Note: the PDK is modified. The flow below ran on ASAP7 with modified .lib files, in which the cells' delays, pin capacitances and power were randomly rescaled. The results are therefore not those of the original ASAP7. The other PDK files (.lef, .gds, wire RC) are unchanged.

$ cat src/rtl/tdc_acq_serializer_pkg.sv
`default_nettype none
// ============================================================================
// Module      : tdc_acq_serializer_pkg
// Description : Shared constants, state encoding and width helper for the
//               TDC acquisition serializer (histogram-builder front end).
// Revision    : 1.0 - initial release
// ============================================================================
package tdc_acq_serializer_pkg;

   // Timestamp width, pixel count and acquisitions per frame
   localparam int NP        = 10;
   localparam int PIXEL_NUM = 6;
   localparam int ACQ_NUM   = 4;

   // Emitted value for a pixel that saw no hit during the window
   localparam int NO_HIT    = 0;

   // clog2 that never returns a zero width, so single-entry counters stay legal
   function automatic int clog2_min1(input int n);
      return (n > 1) ? $clog2(n) : 1;
   endfunction

   localparam int PIX_CNT_W = clog2_min1(PIXEL_NUM);
   localparam int ACQ_IDX_W = clog2_min1(ACQ_NUM);

   typedef enum logic [1:0] {
      S_IDLE    = 2'd0,
      S_CAPTURE = 2'd1,
      S_EMIT    = 2'd2
   } state_t;

endpackage : tdc_acq_serializer_pkg
`default_nettype wire

$ cat src/rtl/tdc_acq_serializer_pixel_hit_latch.sv
`default_nettype none
// ============================================================================
// Module      : tdc_acq_serializer_pixel_hit_latch
// Description : Per-pixel first-hit latch. Keeps the got flag and the first
//               timestamp seen while capture is enabled; a zero timestamp is
//               stored as 1 so that 0 can mean "no hit". o_word is the
//               look-ahead value (what the pixel will hold after this edge),
//               letting the emitter serialise a hit taken in the closing cycle.
// Revision    : 1.0 - initial release
// ============================================================================
module tdc_acq_serializer_pixel_hit_latch #(
   parameter int NP = 10
) (
   input  logic          clk,
   input  logic          i_clr,
   input  logic          i_captureEn,
   input  logic          i_hitValid,
   input  logic [NP-1:0] i_hitData,
   output logic [NP-1:0] o_word
);
   import tdc_acq_serializer_pkg::*;

   logic          r_got;
   logic [NP-1:0] r_ts;

   logic          w_take;
   logic [NP-1:0] w_tsSub;
   logic          w_gotNext;
   logic [NP-1:0] w_tsNext;

   assign w_take  = i_captureEn & i_hitValid & ~r_got;
   assign w_tsSub = (i_hitData == '0) ? NP'(1) : i_hitData;

   // Next-state of the latch: clear wins, otherwise the first hit sticks
   always_comb begin
      w_gotNext = r_got;
      w_tsNext  = r_ts;
      if (i_clr) begin
         w_gotNext = 1'b0;
         w_tsNext  = '0;
      end else if (w_take) begin
         w_gotNext = 1'b1;
         w_tsNext  = w_tsSub;
      end
   end

   assign o_word = w_gotNext ? w_tsNext : NP'(NO_HIT);

   // Hold the got flag and captured timestamp
   always_ff @(posedge clk) begin
      r_got <= w_gotNext;
      r_ts  <= w_tsNext;
   end

endmodule : tdc_acq_serializer_pixel_hit_latch
`default_nettype wire

$ cat src/rtl/tdc_acq_serializer.sv
`default_nettype none
// ============================================================================
// Module      : tdc_acq_serializer
// Description : Captures the first TDC timestamp per pixel during each
//               acquisition window, then streams one word per pixel in pixel
//               order on wrEn/data. Counts acquisitions per frame, pulses
//               frameDone with the last word of a frame, and keeps a sticky
//               protocol-error flag.
// Revision    : 1.0 - initial release
// ============================================================================
module tdc_acq_serializer #(
   parameter int NP        = tdc_acq_serializer_pkg::NP,
   parameter int PIXEL_NUM = tdc_acq_serializer_pkg::PIXEL_NUM,
   parameter int ACQ_NUM   = tdc_acq_serializer_pkg::ACQ_NUM
) (
   input  logic                    clk,
   input  logic                    res,
   input  logic                    acqStart,
   input  logic                    acqEnd,
   input  logic [PIXEL_NUM-1:0]    hitValid,
   input  logic [PIXEL_NUM*NP-1:0] hitData,
   output logic                    wrEn,
   output logic [NP-1:0]           data,
   output logic [tdc_acq_serializer_pkg::clog2_min1(ACQ_NUM)-1:0] acqIdx,
   output logic                    frameDone,
   output logic                    busy,
   output logic                    ovfErr
);
   import tdc_acq_serializer_pkg::*;

   localparam int C_PIX_W = clog2_min1(PIXEL_NUM);
   localparam int C_ACQ_W = clog2_min1(ACQ_NUM);
   localparam logic [C_PIX_W-1:0] C_PIX_LAST = C_PIX_W'(PIXEL_NUM - 1);
   localparam logic [C_ACQ_W-1:0] C_ACQ_LAST = C_ACQ_W'(ACQ_NUM - 1);

   state_t               r_state;
   logic [C_PIX_W-1:0]   r_pixCnt;
   logic [C_ACQ_W-1:0]   r_acqIdx;
   logic                 r_wrEn;
   logic [NP-1:0]        r_data;
   logic                 r_frameDone;
   logic                 r_busy;
   logic                 r_ovfErr;

   logic                 w_clr;
   logic                 w_captureEn;
   logic [C_PIX_W-1:0]   w_selIdx;
   logic [NP-1:0]        w_selWord;
   logic [NP-1:0]        w_word [PIXEL_NUM];

   // Latches are wiped on reset and whenever a new window opens
   assign w_clr       = res | ((r_state == S_IDLE) & acqStart);
   assign w_captureEn = (r_state == S_CAPTURE);

   generate
      for (genvar p = 0; p < PIXEL_NUM; p++) begin : g_pixel
         tdc_acq_serializer_pixel_hit_latch #(
            .NP (NP)
         ) u_latch (
            .clk         (clk),
            .i_clr       (w_clr),
            .i_captureEn (w_captureEn),
            .i_hitValid  (hitValid[p]),
            .i_hitData   (hitData[p*NP +: NP]),
            .o_word      (w_word[p])
         );
      end
   endgenerate

   // Pixel to present next: pixel 0 when the window closes, else the successor
   assign w_selIdx = (r_state == S_EMIT) ? r_pixCnt + 1'b1 : '0;

   // Output word mux; out-of-range index (only seen on the last word) gives 0
   always_comb begin
      w_selWord = '0;
      for (int p = 0; p < PIXEL_NUM; p++) begin
         if (w_selIdx == C_PIX_W'(p)) begin
            w_selWord = w_word[p];
         end
      end
   end

   // Control FSM with registered stream, index and status outputs
   always_ff @(posedge clk) begin
      if (res) begin
         r_state     <= S_IDLE;
         r_pixCnt    <= '0;
         r_acqIdx    <= '0;
         r_wrEn      <= 1'b0;
         r_data      <= '0;
         r_frameDone <= 1'b0;
         r_busy      <= 1'b0;
         r_ovfErr    <= 1'b0;
      end else begin
         r_frameDone <= 1'b0;
         case (r_state)
            S_IDLE: begin
               if (acqStart) begin
                  r_state <= S_CAPTURE;
                  r_busy  <= 1'b1;
               end
            end
            S_CAPTURE: begin
               if (acqStart) begin
                  r_ovfErr <= 1'b1;
               end
               if (acqEnd) begin
                  r_state     <= S_EMIT;
                  r_wrEn      <= 1'b1;
                  r_data      <= w_selWord;
                  r_pixCnt    <= '0;
                  r_frameDone <= (PIXEL_NUM == 1) && (r_acqIdx == C_ACQ_LAST);
               end
            end
            S_EMIT: begin
               if (acqStart) begin
                  r_ovfErr <= 1'b1;
               end
               if (r_pixCnt == C_PIX_LAST) begin
                  r_state  <= S_IDLE;
                  r_busy   <= 1'b0;
                  r_wrEn   <= 1'b0;
                  r_data   <= '0;
                  r_pixCnt <= '0;
                  r_acqIdx <= (r_acqIdx == C_ACQ_LAST) ? '0 : r_acqIdx + 1'b1;
               end else begin
                  r_pixCnt    <= r_pixCnt + 1'b1;
                  r_data      <= w_selWord;
                  r_frameDone <= (w_selIdx == C_PIX_LAST) && (r_acqIdx == C_ACQ_LAST);
               end
            end
            default: begin
               r_state <= S_IDLE;
               r_busy  <= 1'b0;
               r_wrEn  <= 1'b0;
            end
         endcase
      end
   end

   assign wrEn      = r_wrEn;
   assign data      = r_data;
   assign acqIdx    = r_acqIdx;
   assign frameDone = r_frameDone;
   assign busy      = r_busy;
   assign ovfErr    = r_ovfErr;

endmodule : tdc_acq_serializer
`default_nettype wire

$ cat config.mk
export PLATFORM = asap7
export DESIGN_NAME = tdc_acq_serializer
export DESIGN_NICKNAME = d
export VERILOG_FILES = /design/src/rtl/tdc_acq_serializer_pkg.sv /design/src/rtl/tdc_acq_serializer_pixel_hit_latch.sv /design/src/rtl/tdc_acq_serializer.sv
export SDC_FILE = /design/constraint.sdc
export NUM_CORES = 1
export LEC_CHECK = 0
export BUFFER_PORTS_ARGS = -buffer_cell BUFx2_ASAP7_75t_R
export CAP_MARGIN = 5
export CORE_MARGIN = 1
export CORE_UTILIZATION = 55
export CORNER = TC
export DETAILED_ROUTE_END_ITERATION = 8
export GPL_TIMING_DRIVEN = 0
export HOLD_SLACK_MARGIN = 3.0
export MAX_ROUTING_LAYER = M5
export PLACE_DENSITY = 0.79
export SKIP_LAST_GASP = 1
export SLEW_MARGIN = 10
export SYNTH_ARGS = -nofsm -noshare
export SYNTH_HDL_FRONTEND = slang
export SYNTH_SLANG_ARGS = --single-unit
export TC_NLDM_LIB_FILES = /design/modified/asap7sc7p5t_AO_RVT_TT_nldm_211120.lib /design/modified/asap7sc7p5t_INVBUF_RVT_TT_nldm_220122.lib /design/modified/asap7sc7p5t_OA_RVT_TT_nldm_211120.lib /design/modified/asap7sc7p5t_SIMPLE_RVT_TT_nldm_211120.lib /design/modified/asap7sc7p5t_SEQ_RVT_TT_nldm_220123.lib
$ cat constraint.sdc
# times in ps, capacitances in fF
create_clock -name clk -period 450 [get_ports clk]
set_clock_uncertainty 15 [all_clocks]
set_input_delay 67.5 -clock clk [delete_from_list [all_inputs] [get_ports clk]]
set_output_delay 67.5 -clock clk [all_outputs]
set_load 3 [all_outputs]
$ cat asap7_excerpts/config.mk
# Excerpt of asap7/config.mk
# A value set with ?= is a default, which the design's own settings replace.
export DONT_USE_CELLS          = *x1p*_ASAP7* *xp*_ASAP7*
export DONT_USE_CELLS          += SDF* ICG*
export PLACE_DENSITY ?= 0.60
export MIN_ROUTING_LAYER       ?= M2
export MIN_CLK_ROUTING_LAYER   ?= M4
export MAX_ROUTING_LAYER       ?= M7
$ cat asap7_excerpts/tech.lef
# Excerpt of asap7/lef/asap7_tech_1x_201209.lef
LAYER M1
  TYPE ROUTING ;
  DIRECTION VERTICAL ;
  PITCH 0.036 ;
  WIDTH 0.018 ;
END M1
LAYER M2
  TYPE ROUTING ;
  DIRECTION HORIZONTAL ;
  WIDTH 0.018 ;
  PITCH 0.045 0.036 ;
END M2
LAYER M3
  TYPE ROUTING ;
  DIRECTION VERTICAL ;
  PITCH 0.036 ;
  WIDTH 0.018 ;
END M3
LAYER M4
  TYPE ROUTING ;
  DIRECTION HORIZONTAL ;
  PITCH 0.048 ;
  WIDTH 0.024 ;
END M4
LAYER M5
  TYPE ROUTING ;
  DIRECTION VERTICAL ;
  PITCH 0.048 ;
  WIDTH 0.024 ;
END M5
LAYER M6
  TYPE ROUTING ;
  DIRECTION HORIZONTAL ;
  PITCH 0.064 ;
  WIDTH 0.032 ;
END M6
LAYER M7
  TYPE ROUTING ;
  DIRECTION VERTICAL ;
  PITCH 0.064 ;
  WIDTH 0.032 ;
  TYPE ROUTING ;
  DIRECTION VERTICAL ;
END M7
# Excerpt of asap7/lef/asap7sc7p5t_28_R_1x_220121a.lef
SITE asap7sc7p5t
  CLASS CORE ;
  SIZE 0.054 BY 0.270 ;
END asap7sc7p5t
$ cat asap7_excerpts/setRC.tcl
# Excerpt of asap7/setRC.tcl
# kohm/um and fF/um, for estimates until the routed wires are extracted.
set_layer_rc -layer M2 -resistance 4.62311E-02 -capacitance 1.84542E-01
set_layer_rc -layer M3 -resistance 3.63251E-02 -capacitance 1.53955E-01
set_layer_rc -layer M4 -resistance 2.03083E-02 -capacitance 1.89434E-01
set_layer_rc -layer M5 -resistance 1.93005E-02 -capacitance 1.71593E-01
set_layer_rc -layer M6 -resistance 1.18619E-02 -capacitance 1.76146E-01
set_layer_rc -layer M7 -resistance 1.25311E-02 -capacitance 1.47030E-01
set_wire_rc -signal -resistance 3.23151E-02 -capacitance 1.73323E-01
set_wire_rc -clock -resistance 5.13971E-02 -capacitance 1.44549E-01
$ cat asap7_excerpts/modified/cells.lib
/* modified .lib (not the original values) */
/* An excerpt, not the whole library; the values are the modified ones that the flow read. Cells:
   for some kinds of gate, the type with the most total area after synthesis. It also covers part of
   the worst setup path after layout. Delay tables are given for some arcs of that path, cut to the
   rows and columns near its slews and loads. Of an arc's conditions, only those that set its delay
   on the path are kept. Further tables are examples, with their first few index points only. All
   files have the units and conditions of the first. Everything else is left out. */
/* /design/modified/asap7sc7p5t_AO_RVT_TT_nldm_211120.lib (modified) */
library (asap7sc7p5t_AO_RVT_TT_nldm_211120) {
  delay_model : table_lookup;
  capacitive_load_unit (1,ff);
  leakage_power_unit : "1pW";
  time_unit : "1ps";
  voltage_unit : "1V";
  input_threshold_pct_fall : 50;
  input_threshold_pct_rise : 50;
  nom_voltage : 0.7;
  output_threshold_pct_fall : 50;
  output_threshold_pct_rise : 50;
  slew_lower_threshold_pct_fall : 10;
  slew_lower_threshold_pct_rise : 10;
  slew_upper_threshold_pct_fall : 90;
  slew_upper_threshold_pct_rise : 90;
  lu_table_template (delay_template_7x7_x1) {
    variable_1 : input_net_transition;
    variable_2 : total_output_net_capacitance;
  }
  cell (AO21x1_ASAP7_75t_R) {
    area : 0.08748;
    leakage_power () {
      value : 333.666;
    }
    pin (Y) {
      direction : output;
      function : "(A1 * A2) + (B)";
    }
    pin (A1) {
      direction : input;
      capacitance : 0.567145;
      rise_capacitance : 0.567145;
      fall_capacitance : 0.558429;
    }
    pin (A2) {
      direction : input;
      capacitance : 0.58142;
      rise_capacitance : 0.58142;
      fall_capacitance : 0.581002;
    }
    pin (B) {
      direction : input;
      capacitance : 0.582152;
      rise_capacitance : 0.5758;
      fall_capacitance : 0.582152;
    }
  }
  cell (AO222x2_ASAP7_75t_R) {
    area : 0.17496;
    pin (Y) {
      direction : output;
      function : "(A1 * A2) + (B1 * B2) + (C1 * C2)";
      timing () {
        related_pin : "B1";
        timing_sense : positive_unate;
        timing_type : combinational;
        when : "(A1 * !A2 * B2 * C1 * !C2)";
        cell_fall (delay_template_7x7_x1) {
          index_1 ("20, 40, 80");
          index_2 ("1.44, 2.88");
          values ( \
            "62.0492, 68.087", \
            "68.8303, 74.8885", \
            "81.1062, 87.3111" \
          );
        }
      }
    }
    pin (A1) {
      direction : input;
      capacitance : 0.558918;
      rise_capacitance : 0.551578;
      fall_capacitance : 0.558918;
    }
    pin (A2) {
      direction : input;
      capacitance : 0.524959;
      rise_capacitance : 0.524953;
      fall_capacitance : 0.524959;
    }
    pin (B1) {
      direction : input;
      capacitance : 0.555286;
      rise_capacitance : 0.548518;
      fall_capacitance : 0.555286;
    }
    pin (B2) {
      direction : input;
      capacitance : 0.509027;
      rise_capacitance : 0.509027;
      fall_capacitance : 0.507742;
    }
    pin (C1) {
      direction : input;
      capacitance : 0.600927;
      rise_capacitance : 0.600927;
      fall_capacitance : 0.600009;
    }
    pin (C2) {
      direction : input;
      capacitance : 0.556703;
      rise_capacitance : 0.556703;
      fall_capacitance : 0.549368;
    }
  }
}
/* /design/modified/asap7sc7p5t_INVBUF_RVT_TT_nldm_220122.lib (modified) */
library (asap7sc7p5t_INVBUF_RVT_TT_nldm_211120) {
  lu_table_template (delay_template_7x7_x1) {
    variable_1 : input_net_transition;
    variable_2 : total_output_net_capacitance;
  }
  cell (BUFx12f_ASAP7_75t_R) {
    area : 0.26244;
    pin (Y) {
      direction : output;
      function : "A";
      timing () {
        related_pin : "A";
        timing_sense : positive_unate;
        timing_type : combinational;
        cell_fall (delay_template_7x7_x1) {
          index_1 ("20, 40");
          index_2 ("5.76, 11.52");
          values ( \
            "37.8394, 41.9662", \
            "48.2804, 52.5436" \
          );
        }
      }
    }
    pin (A) {
      direction : input;
      capacitance : 1.68687;
      rise_capacitance : 1.68687;
      fall_capacitance : 1.68582;
    }
  }
  cell (BUFx2_ASAP7_75t_R) {
    area : 0.0729;
    leakage_power () {
      value : 181.447;
    }
    pin (Y) {
      direction : output;
      function : "A";
    }
    pin (A) {
      direction : input;
      capacitance : 0.384681;
      rise_capacitance : 0.384681;
      fall_capacitance : 0.384646;
    }
  }
  cell (BUFx6f_ASAP7_75t_R) {
    area : 0.1458;
    pin (Y) {
      direction : output;
      function : "A";
      timing () {
        related_pin : "A";
        timing_sense : positive_unate;
        timing_type : combinational;
        cell_fall (delay_template_7x7_x1) {
          index_1 ("40, 80");
          index_2 ("5.76, 11.52");
          values ( \
            "51.804, 58.6267", \
            "66.6983, 73.8057" \
          );
        }
      }
    }
    pin (A) {
      direction : input;
      capacitance : 0.866066;
      rise_capacitance : 0.865217;
      fall_capacitance : 0.866066;
    }
  }
  cell (INVx1_ASAP7_75t_R) {
    area : 0.04374;
    leakage_power () {
      value : 123.293;
    }
    pin (Y) {
      direction : output;
      function : "!A";
      timing () {
        related_pin : "A";
        timing_sense : negative_unate;
        timing_type : combinational;
        cell_rise (delay_template_7x7_x1) {
          index_1 ("5, 10, 20");
          index_2 ("0.72, 1.44, 2.88");
          values ( \
            "9.18651, 13.0889, 20.7154", \
            "11.5701, 15.4491, 23.0262", \
            "15.419, 20.3072, 28.1489" \
          );
        }
      }
    }
    pin (A) {
      direction : input;
      capacitance : 0.52074;
      rise_capacitance : 0.52074;
      fall_capacitance : 0.520503;
    }
  }
}
/* /design/modified/asap7sc7p5t_OA_RVT_TT_nldm_211120.lib (modified) */
library (asap7sc7p5t_OA_RVT_TT_nldm_211120) {
  lu_table_template (delay_template_7x7_x1) {
    variable_1 : input_net_transition;
    variable_2 : total_output_net_capacitance;
  }
  power_lut_template (power_template_7x7_x1) {
    variable_1 : input_transition_time;
    variable_2 : total_output_net_capacitance;
  }
  cell (OA21x2_ASAP7_75t_R) {
    area : 0.10206;
    leakage_power () {
      value : 417.882;
    }
    pin (Y) {
      direction : output;
      function : "(A1 * B) + (A2 * B)";
      internal_power () {
        related_pin : "B";
        when : "(!A1 * A2)";
        rise_power (power_template_7x7_x1) {
          index_1 ("5, 10, 20");
          index_2 ("1.44, 2.88, 5.76");
          values ( \
            "0.229987, 0.241101, 0.252377", \
            "0.225084, 0.235863, 0.247427", \
            "0.219543, 0.224533, 0.237093" \
          );
        }
      }
    }
    pin (A1) {
      direction : input;
      capacitance : 0.465935;
      rise_capacitance : 0.459602;
      fall_capacitance : 0.465935;
    }
    pin (A2) {
      direction : input;
      capacitance : 0.491308;
      rise_capacitance : 0.490496;
      fall_capacitance : 0.491308;
    }
    pin (B) {
      direction : input;
      capacitance : 0.481029;
      rise_capacitance : 0.481029;
      fall_capacitance : 0.474693;
    }
  }
  cell (OA31x2_ASAP7_75t_R) {
    area : 0.2187;
    pin (Y) {
      direction : output;
      function : "(A1 * B1) + (A2 * B1) + (A3 * B1)";
      timing () {
        related_pin : "A1";
        timing_sense : positive_unate;
        timing_type : combinational;
        cell_fall (delay_template_7x7_x1) {
          index_1 ("10, 20, 40");
          index_2 ("1.44, 2.88, 5.76");
          values ( \
            "26.0537, 29.6677, 35.5983", \
            "28.1253, 31.7285, 37.6635", \
            "31.6294, 35.3066, 41.3134" \
          );
        }
      }
    }
    pin (A1) {
      direction : input;
      capacitance : 0.740675;
      rise_capacitance : 0.727073;
      fall_capacitance : 0.740675;
    }
    pin (A2) {
      direction : input;
      capacitance : 0.744506;
      rise_capacitance : 0.732267;
      fall_capacitance : 0.744506;
    }
    pin (A3) {
      direction : input;
      capacitance : 0.893458;
      rise_capacitance : 0.893458;
      fall_capacitance : 0.892223;
    }
    pin (B1) {
      direction : input;
      capacitance : 0.421512;
      rise_capacitance : 0.421512;
      fall_capacitance : 0.415001;
    }
  }
}
/* /design/modified/asap7sc7p5t_SIMPLE_RVT_TT_nldm_211120.lib (modified) */
library (asap7sc7p5t_SIMPLE_RVT_TT_nldm_211120) {
  lu_table_template (delay_template_7x7_x1) {
    variable_1 : input_net_transition;
    variable_2 : total_output_net_capacitance;
  }
  power_lut_template (power_template_7x7_x1) {
    variable_1 : input_transition_time;
    variable_2 : total_output_net_capacitance;
  }
  cell (AND2x2_ASAP7_75t_R) {
    area : 0.08748;
    leakage_power () {
      value : 292.083;
    }
    pin (Y) {
      direction : output;
      function : "(A * B)";
      timing () {
        related_pin : "A";
        timing_sense : positive_unate;
        timing_type : combinational;
        cell_rise (delay_template_7x7_x1) {
          index_1 ("5, 10, 20");
          index_2 ("1.44, 2.88");
          values ( \
            "29.8248, 35.3245", \
            "31.6839, 37.167", \
            "35.2272, 40.7009" \
          );
        }
      }
    }
    pin (A) {
      direction : input;
      capacitance : 0.401161;
      rise_capacitance : 0.401161;
      fall_capacitance : 0.390185;
    }
    pin (B) {
      direction : input;
      capacitance : 0.436847;
      rise_capacitance : 0.436601;
      fall_capacitance : 0.436847;
    }
  }
  cell (NAND2x1_ASAP7_75t_R) {
    area : 0.08748;
    leakage_power () {
      value : 187.945;
    }
    pin (Y) {
      direction : output;
      function : "(!A) + (!B)";
    }
    pin (A) {
      direction : input;
      capacitance : 0.841656;
      rise_capacitance : 0.841656;
      fall_capacitance : 0.810875;
    }
    pin (B) {
      direction : input;
      capacitance : 0.841781;
      rise_capacitance : 0.840517;
      fall_capacitance : 0.841781;
    }
  }
  cell (NAND2x2_ASAP7_75t_R) {
    area : 0.1458;
    pin (Y) {
      direction : output;
      function : "(!A) + (!B)";
      timing () {
        related_pin : "A";
        timing_sense : negative_unate;
        timing_type : combinational;
        cell_rise (delay_template_7x7_x1) {
          index_1 ("20, 40");
          index_2 ("1.44, 2.88, 5.76");
          values ( \
            "25.5031, 30.4647, 39.9935", \
            "34.5404, 41.2119, 52.3003" \
          );
        }
      }
    }
    pin (A) {
      direction : input;
      capacitance : 1.63374;
      rise_capacitance : 1.63374;
      fall_capacitance : 1.57041;
    }
    pin (B) {
      direction : input;
      capacitance : 1.73359;
      rise_capacitance : 1.73242;
      fall_capacitance : 1.73359;
    }
  }
  cell (NOR2x1_ASAP7_75t_R) {
    area : 0.08748;
    leakage_power () {
      value : 167.408;
    }
    pin (Y) {
      direction : output;
      function : "(!A * !B)";
      timing () {
        related_pin : "A";
        timing_sense : negative_unate;
        timing_type : combinational;
        cell_rise (delay_template_7x7_x1) {
          index_1 ("5, 10");
          index_2 ("0.72, 1.44, 2.88");
          values ( \
            "14.1491, 18.4264, 26.8526", \
            "16.4414, 20.7524, 29.2225" \
          );
        }
      }
    }
    pin (A) {
      direction : input;
      capacitance : 0.720979;
      rise_capacitance : 0.693895;
      fall_capacitance : 0.720979;
    }
    pin (B) {
      direction : input;
      capacitance : 0.73237;
      rise_capacitance : 0.73237;
      fall_capacitance : 0.730591;
    }
  }
  cell (OR4x1_ASAP7_75t_R) {
    area : 0.10206;
    leakage_power () {
      value : 173.212;
    }
    pin (Y) {
      direction : output;
      function : "(A) + (B) + (C) + (D)";
      timing () {
        related_pin : "A";
        timing_sense : positive_unate;
        timing_type : combinational;
        cell_rise (delay_template_7x7_x1) {
          index_1 ("5, 10");
          index_2 ("0.72, 1.44");
          values ( \
            "14.4413, 17.7216", \
            "16.2548, 19.5196" \
          );
        }
      }
      internal_power () {
        related_pin : "D";
        rise_power (power_template_7x7_x1) {
          index_1 ("5, 10, 20");
          index_2 ("0.72, 1.44, 2.88");
          values ( \
            "0.128902, 0.134205, 0.138824", \
            "0.124781, 0.129832, 0.134679", \
            "0.119461, 0.123132, 0.127544" \
          );
        }
      }
    }
    pin (A) {
      direction : input;
      capacitance : 0.417322;
      rise_capacitance : 0.417322;
      fall_capacitance : 0.414749;
    }
    pin (B) {
      direction : input;
      capacitance : 0.386298;
      rise_capacitance : 0.378752;
      fall_capacitance : 0.386298;
    }
    pin (C) {
      direction : input;
      capacitance : 0.383444;
      rise_capacitance : 0.37592;
      fall_capacitance : 0.383444;
    }
    pin (D) {
      direction : input;
      capacitance : 0.397062;
      rise_capacitance : 0.388354;
      fall_capacitance : 0.397062;
    }
  }
  cell (XNOR2x2_ASAP7_75t_R) {
    area : 0.16038;
    leakage_power () {
      value : 491.997;
    }
    pin (Y) {
      direction : output;
      function : "(A * B) + (!A * !B)";
      timing () {
        related_pin : "A";
        timing_sense : positive_unate;
        timing_type : combinational;
        when : "B";
        cell_rise (delay_template_7x7_x1) {
          index_1 ("5, 10, 20");
          index_2 ("1.44, 2.88, 5.76");
          values ( \
            "23.2379, 27.1596, 33.8944", \
            "24.4631, 28.3843, 35.1205", \
            "26.8487, 30.757, 37.4681" \
          );
        }
      }
    }
    pin (A) {
      direction : input;
      capacitance : 0.904569;
      rise_capacitance : 0.900605;
      fall_capacitance : 0.904569;
    }
    pin (B) {
      direction : input;
      capacitance : 0.874524;
      rise_capacitance : 0.874524;
      fall_capacitance : 0.777266;
    }
  }
}
/* /design/modified/asap7sc7p5t_SEQ_RVT_TT_nldm_220123.lib (modified) */
library (asap7sc7p5t_SEQ_RVT_TT_nldm_220123) {
  lu_table_template (delay_template_7x7) {
    variable_1 : input_net_transition;
    variable_2 : total_output_net_capacitance;
  }
  power_lut_template (passive_power_template_7x1) {
    variable_1 : input_transition_time;
  }
  cell (DFFHQNx1_ASAP7_75t_R) {
    area : 0.2916;
    leakage_power () {
      value : 507.719;
    }
    pin (QN) {
      direction : output;
      function : "IQN";
      timing () {
        related_pin : "CLK";
        timing_sense : non_unate;
        timing_type : rising_edge;
        cell_fall (delay_template_7x7) {
          index_1 ("20, 40, 80");
          index_2 ("0.72, 1.44, 2.88");
          values ( \
            "68.5531, 75.6696, 86.9778", \
            "76.2202, 83.3257, 94.6317", \
            "86.703, 93.8473, 105.16" \
          );
        }
      }
    }
    pin (CLK) {
      direction : input;
      capacitance : 0.370294;
      rise_capacitance : 0.370084;
      fall_capacitance : 0.370294;
      internal_power () {
        when : "(!D * !QN)";
        fall_power (passive_power_template_7x1) {
          index_1 ("5, 10");
          values ( \
            "0.608267, 0.604629" \
          );
        }
      }
    }
    pin (D) {
      direction : input;
      capacitance : 0.435881;
      rise_capacitance : 0.435881;
      fall_capacitance : 0.433451;
    }
    ff (IQN,IQNN) {
      clocked_on : "CLK";
      next_state : "!D";
    }
  }
}
The following results are with the modified .lib, not the original.
* Word level (Yosys, flattened, before mapping)
Index checks and enable logic that the tools add are counted.
** Word-level totals
- Bits in registers :: 87
- Input port bits :: 70
- Output and inout bits :: 16
- Logic and storage cells :: 134
** Cells by class
- Add/subtract/negate cells :: 2
- Equality and inequality tests :: 12
- Muxes and demuxes :: 59
- Bitwise logic cells :: 23
- Reduce and logical (&&, ||, !) cells :: 18
** Operators with widths (count)
- 10-bit 2-to-1 mux :: 32
- 10-bit logical NOT :: 6
- 10-bit case mux with 2 select lines :: 1
- 1-bit 2-to-1 mux :: 15
- 1-bit bitwise AND :: 13
- 3-bit == test, second input constant :: 3
- 3-bit 2-to-1 mux :: 3
- 1-bit inverter :: 9
- 3-bit AND reduction :: 3
- 2-bit 2-to-1 mux :: 4
- 3-bit by 2-bit == test with 1-bit output, second input constant :: 2
- 1-bit case mux with 3 select lines :: 2
- 2-bit case mux with 3 select lines :: 1
- 3-bit case mux with 2 select lines :: 1
- 2-bit AND reduction :: 3
- 2-bit == test, second input constant :: 2
- 2-bit inequality test, second input constant :: 2
- 3-bit by 1-bit adder with 3-bit output, second input constant :: 1
- 3-bit by 1-bit == test with 1-bit output, second input constant :: 1
- 3-bit logical NOT :: 1
- 3-bit OR reduction :: 1
- 2-bit by 1-bit adder with 2-bit output, second input constant :: 1
- 2-bit by 1-bit == test with 1-bit output, second input constant :: 1
- 2-bit logical NOT :: 1
- other kinds (5) :: 5

* Longest topological paths before layout
- Depth after elaboration :: 14
- Depth in mapped cells :: 8
- Mapped depth without buffers :: 5

* Modules after synthesis
Synthesis repeated with hierarchy kept, for this count alone.
** Unflattened totals
- Cells, all modules :: 598
- Area total of the unflattened synthesis :: 80.569 µm²
** Modules (own cells, without submodules)
- tdc_acq_serializer_pixel_hit_latch :: times used 6, cells an instance 72, area each 9.608 µm²
- tdc_acq_serializer :: times used 1, cells an instance 166, area each 22.920 µm²

* Worst setup path before layout
No wires, ideal clock.
- Path kind :: reg-to-reg
- Start :: register r_state[1]
- End :: register r_data[8], in the netlist data[8]
- Library setup time :: 26.2 ps
- Arrival time :: 385.9 ps
- Required time :: 408.8 ps
- Slack :: 23.0 ps
- Cell stages (with the launch flop) :: 9
- Buffers on the path :: 3
- Period minus slack after synthesis :: 427.0 ps
- Cells stage by stage :: DFFHQNx1 BUFx12f BUFx3 NAND2x1 OR3x1 BUFx2 OR2x2 AND4x1 OA31x2
** On the way
- Word-level cells in the longest chain between the ends :: 14
** RTL lines
- start, declared :: line tdc_acq_serializer.sv:36 : state_t r_state;
- start signal, assigned :: line tdc_acq_serializer.sv:86 : r_state <= S_IDLE;
- start signal, assigned :: line tdc_acq_serializer.sv:99 : r_state <= S_CAPTURE;
- start signal, assigned :: line tdc_acq_serializer.sv:108 : r_state <= S_EMIT;
- 2-bit by 1-bit == test with 1-bit output :: line tdc_acq_serializer.sv:53, tdc_acq_serializer.sv:96
- 1-bit bitwise AND (2 in series) :: line tdc_acq_serializer_pixel_hit_latch.sv:31 : assign w_take = i_captureEn & i_hitValid & ~r_got;
- 10-bit 2-to-1 mux / 1-bit 2-to-1 mux (equally long branches) :: line tdc_acq_serializer_pixel_hit_latch.sv:41 : end else if (w_take) begin
- 10-bit 2-to-1 mux / 1-bit 2-to-1 mux (equally long branches) :: line tdc_acq_serializer_pixel_hit_latch.sv:38 : if (i_clr) begin
- 10-bit 2-to-1 mux :: line tdc_acq_serializer_pixel_hit_latch.sv:47 : assign o_word = w_gotNext ? w_tsNext : NP'(NO_HIT);
- 10-bit 2-to-1 mux (6 in series) :: line tdc_acq_serializer.sv:77 : if (w_selIdx == C_PIX_W'(p)) begin
- 10-bit 2-to-1 mux (on tied branches) :: line tdc_acq_serializer.sv:119, tdc_acq_serializer.sv:107
- 10-bit case mux with 2 select lines :: line tdc_acq_serializer.sv:96 : case (r_state)
- end signal, assigned :: line tdc_acq_serializer.sv:110 : r_data <= w_selWord;
- end signal, assigned :: line tdc_acq_serializer.sv:128 : r_data <= w_selWord;
- end, declared :: line tdc_acq_serializer.sv:40 : logic [NP-1:0] r_data;
Parallel ways exist; a longest one is shown, timed or not. The select of a mux whose other input is x is not followed.
A chain may end at the register's enable or synchronous reset.

* Worst setup path after layout
- Start :: register r_state[1]
- End :: register r_data[4], in the netlist data[4]
The elaborated chain is that of the path after synthesis.

* The excerpt's cells in the synthesized netlist
** Cells by type
- DFFHQNx1 :: count 87, area of all instances 25.369 µm²
- OR4x1 :: count 60, area of all instances 6.124 µm²
- OA21x2 :: count 39, area of all instances 3.980 µm²
- INVx1 :: count 83, area of all instances 3.630 µm²
- AND2x2 :: count 32, area of all instances 2.799 µm²
- BUFx2 :: count 34, area of all instances 2.479 µm²
- OA31x2 :: count 11, area of all instances 2.406 µm²
- AO21x1 :: count 24, area of all instances 2.100 µm²
- NAND2x1 :: count 21, area of all instances 1.837 µm²
- AO222x2 :: count 9, area of all instances 1.575 µm²
- BUFx6f :: count 3, area of all instances 0.437 µm²
- NOR2x1 :: count 5, area of all instances 0.437 µm²
- BUFx12f :: count 1, area of all instances 0.262 µm²
- XNOR2x2 :: count 1, area of all instances 0.160 µm²
- NAND2x2 :: count 1, area of all instances 0.146 µm²
- types not in the excerpt (19) :: count 131, area of all instances 13.880 µm²
- total :: count 542, area of all instances 67.622 µm²

* Cell delays on the worst setup path of the routed design
With extracted wires. A load is pins plus wire; the timer also models wire resistance, so a delay can differ from the table's value at that load.
** Start of the path
- Path kind :: reg-to-reg
- Launch clock arrival :: 112.0 ps
** Arcs
- DFFHQNx1 :: arc CLK to QN, edges rise to fall, input wire delay 0.0 ps, input slew 39.6 ps, fanout 1, load 1.70 fF, cell delay 85.2 ps
- BUFx12f :: arc A to Y, edges fall to fall, input wire delay 0.1 ps, input slew 36.7 ps, fanout 9, load 10.42 fF, cell delay 49.0 ps
- NAND2x2 :: arc A to Y, edges fall to rise, input wire delay 2.8 ps, input slew 24.9 ps, fanout 2, load 1.89 fF, cell delay 29.3 ps
- BUFx6f :: arc A to Y, edges rise to rise, input wire delay 0.3 ps, input slew 29.9 ps, fanout 10, load 5.52 fF, cell delay 42.4 ps
- AO21x2 :: arc A2 to Y, edges rise to rise, input wire delay 0.5 ps, input slew 23.0 ps, fanout 2, load 2.11 fF, cell delay 37.8 ps
- AOI221x1 :: arc A2 to Y, edges rise to fall, input wire delay 0.1 ps, input slew 21.7 ps, fanout 1, load 1.01 fF, cell delay 29.1 ps
- BUFx6f :: arc A to Y, edges fall to fall, input wire delay 0.1 ps, input slew 50.5 ps, fanout 10, load 7.42 fF, cell delay 56.8 ps
- AO222x2 :: arc B1 to Y, edges fall to fall, input wire delay 2.6 ps, input slew 28.1 ps, fanout 1, load 2.26 fF, cell delay 68.0 ps
- OA31x2 :: arc A1 to Y, edges fall to fall, input wire delay 0.6 ps, input slew 27.2 ps, fanout 1, load 0.51 fF, cell delay 27.0 ps
** End of the path
- Arrival time :: 543.8 ps
- Required time :: 550.3 ps
- Slack :: 6.5 ps

The following results are with the modified .lib, not the original.
==> impl_results.md <==
* Setup crit start kind: flop
* Post-DP HPWL at 1.28 mm
* Root buffer cell: BUFx4
* Via count at 5458
* Vias per Instance at 7.40
* DR iter-0 viols at 134
* Status: finished clean
* Die width at 13.1 µm
* DRT Pass-1 Iters at 4
* Antenna Nets Post-Route at 0
* Critical Path AT at 544 ps
* Layout Nets at 723
* WP data required at 550 ps
* Number of max-cap violations at 0
* Final instance area at 79.8 µm²
* Syn nets at 612
* Cts bufs inserted at 9
* Fmax at 2250 MHz
* TritonCTS clock tree: done
* Maximum VDD drop at 3280 µV
* Unrepaired setup endpoints after global routing: yes
* Final wirelength at 1.66 mm
* Reg2reg path depth at 8
* Die Y at 13.1 µm
* R2R Path Start: r_state[1]$_SDFFE_PP0P_
* Synth Cell Area at 67.6 µm²
* Global Route Usage Sum at 0.157
* Worst-Margin Slew at 130 ps
* Area Growth Syn to Fin at 18.0%
* Routed wl M4 at 193 µm
* DRC Markers at 0
* Inserted Diodes at 0
* Ys async rst share at 0
* Final Cycle Share at 0.986
* Area of the core at 119 µm²
* # setup viols final at 0
* Relative slew slack at 0.594
* Clk Latency, worst-skew pair at 113 ps
* Critical R2R Capture: data[4]$_SDFFE_PP0P_
* Yosys reg bits at 87
* Fin util at 0.671
* Port-buffer cells at 83
* Total gr overflow at 0
* Ys Warns at 1
* Max FO, Critical Path at 10
* Fillers at 624
* H-tree Lvls at 3
* Largest net degree at the start of global routing at 20
* Multi-input logic area at 33.6 µm²
* First-pass GRT wire length at 2.53 mm
* Hold Crit Depth at 4
* Sequential cell area at 25.4 µm²
* Main synth FF type: DFFHQNx1
* Worst Setup End Kind: flop
* Reg clk slew, reported paths at 40 ps
* Synth cell types at 34
* Final Critical Period at 444 ps
* Setup Crit Path Kind: reg -> reg
* Pwr dens at 6230 mW/mm²
* Placed Area at 76.0 µm²
* Wl on M2 at 607 µm
* Site row count at 40
* Initial core utilization at 0.568
* Routability congestion estimate from global placement at 0.621
* Vias in the first global route at 5116
* Clock Sinks at 87
* Routed WL per cell at 2.25 µm
* Final Max Slew Viols at 0
* Final Hold Viols at 0
* IO Pins at 86
* Syn Inst Count at 542
* R2r setup slk at 6 ps
* Pleak at 153 nW
* Worst hold path type: in -> reg
* Sequential cell area fraction in the yosys report at 0.375
* HP Start: hitData[19]
* Hold WS at 10.6 ps
* Max Buffers Root-to-Sink at 2
* WL M3 at 800 µm
* Share of layout cells above drive strength 1 at 0.483
* Die ar. at 171 µm²
* Avg Cell Area, Syn at 0.125 µm²
* Hold endpoint: g_pixel[1].u_latch.r_ts[0]$_DFF_P_
-- flip-flops by register name, summed over array words and instances, names as in the netlist --
name                   cells
ovfErr                     1
frameDone                  1
acqIdx                     2
g_pixel.u_latch.r_ts      60
r_state                    2
data                      10
g_pixel.u_latch.r_got      6
busy                       1
wrEn                       1
r_pixCnt                   3
-- synthesized netlist by cell type (11+ instances only) --
| cell | count | share of area |
|---|---|---|
| BUFx3 | 23 | 0.030 |
| OA211x2 | 27 | 0.047 |
| AND2x2 | 32 | 0.041 |
| AO21x1 | 24 | 0.031 |
| OR4x1 | 60 | 0.091 |
| AND4x1 | 11 | 0.017 |
| BUFx2 | 34 | 0.037 |
| NAND2x1 | 21 | 0.027 |
| INVx1 | 83 | 0.054 |
| OA21x2 | 39 | 0.059 |
| OA31x2 | 11 | 0.036 |
| AND3x1 | 12 | 0.016 |
| OR3x1 | 16 | 0.021 |
| DFFHQNx1 | 87 | 0.38 |
-- worst max path at each step --
stage | from | cells after the start | end
after floorplan | r_state[1]$_SDFFE_PP0P_ | 8 | data[8]$_SDFFE_PP0P_
after global placement | r_state[0]$_SDFFE_PP0P_ | 5 | data[1]$_SDFFE_PP0P_
after detailed placement | r_state[0]$_SDFFE_PP0P_ | 5 | data[8]$_SDFFE_PP0P_
after CTS | r_state[1]$_SDFFE_PP0P_ | 7 | g_pixel[2].u_latch.r_ts[2]$_DFF_P_
after global routing | r_state[1]$_SDFFE_PP0P_ | 7 | data[8]$_SDFFE_PP0P_
final | r_state[1]$_SDFFE_PP0P_ | 8 | data[4]$_SDFFE_PP0P_
-- layout by cell type, fill, tap and decap left out, drive strengths merged, types with 2 or more instances in the layout --
master and n:
AOI21 8, OA211 27, NAND2 22, AND2 32, OR2 9, AND4 11, AO222 9, AO32 6
BUF 175, AO21 25, AND3 13, DFFHQN 87, OR3 16, NOR2 6, AO221 3, AO22 3
AOI221 2, OA21 39, INV 86, OA31 11, OR4 60, AND5 4
-- metrics by stage --
stage	total power [mW]	instances	setup TNS (ps)	setup WS, ps
CTS	0.495	736	-3.32	-0.819
global route	0.509	738	-0.354	-0.354
floorplan	0.354	542	0	23.0
finish	0.497	738	0	6.49
global placement	0.381	705	-389	-41.7
detailed placement	0.382	705	-424	-39.4
-- logic make-up after synthesis --
kind of cell,count (synthesis),synth area share
buf+inv,145,0.132
compound gates,134,0.242
flops,87,0.375
simple gates,174,0.246
xor+xnor,2,0.00474
-- cell type report --
type,count,share of cell area
Buffer,61,0.0716
Clock buffer,13,0.0168
Clock inverter,3,0.00238
Inverter,83,0.0459
Multi-Input combinational cell,310,0.421
Sequential cell,87,0.318
Tap cell,80,0.0292
Timing Repair Buffer,101,0.0950
-- critical path, cell delays in order (launching register included) --
cell and delay [ps]:
DFFHQNx1 85, BUFx12f 49, NAND2x2 29, BUFx6f 42, AO21x2 38, AOI221x1 29, BUFx6f 57, AO222x2 68
OA31x2 27
-- routing by layer --
metal  vias to the layer above  part of all wire  track usage
M3                         399              0.48        0.242
M6                           0                 0            -
M7                           -                 0            -
M1                        2117                 -            -
M5                           0             0.036       0.0360
M4                          63              0.12       0.0325
M2                        2879              0.37        0.277
-- report_power, final --
| part | switching (mW) | internal (mW) | total (mW) |
|---|---|---|---|
| combinational | 0.0503 | 0.0656 | 0.116 |
| clock | 0.0624 | 0.0572 | 0.120 |
| sequential | 0.00389 | 0.258 | 0.262 |
-- repair_timing --
item                       CTS  global route
pin swaps                    2             0
setup endpoints to repair   32            40
hold endpoints to repair    17             1
setup buffers                2             1
resized for setup           17            11
gates cloned                 0             0
hold buffers                14             1
Note: power is estimated with default switching activity, not from simulation.
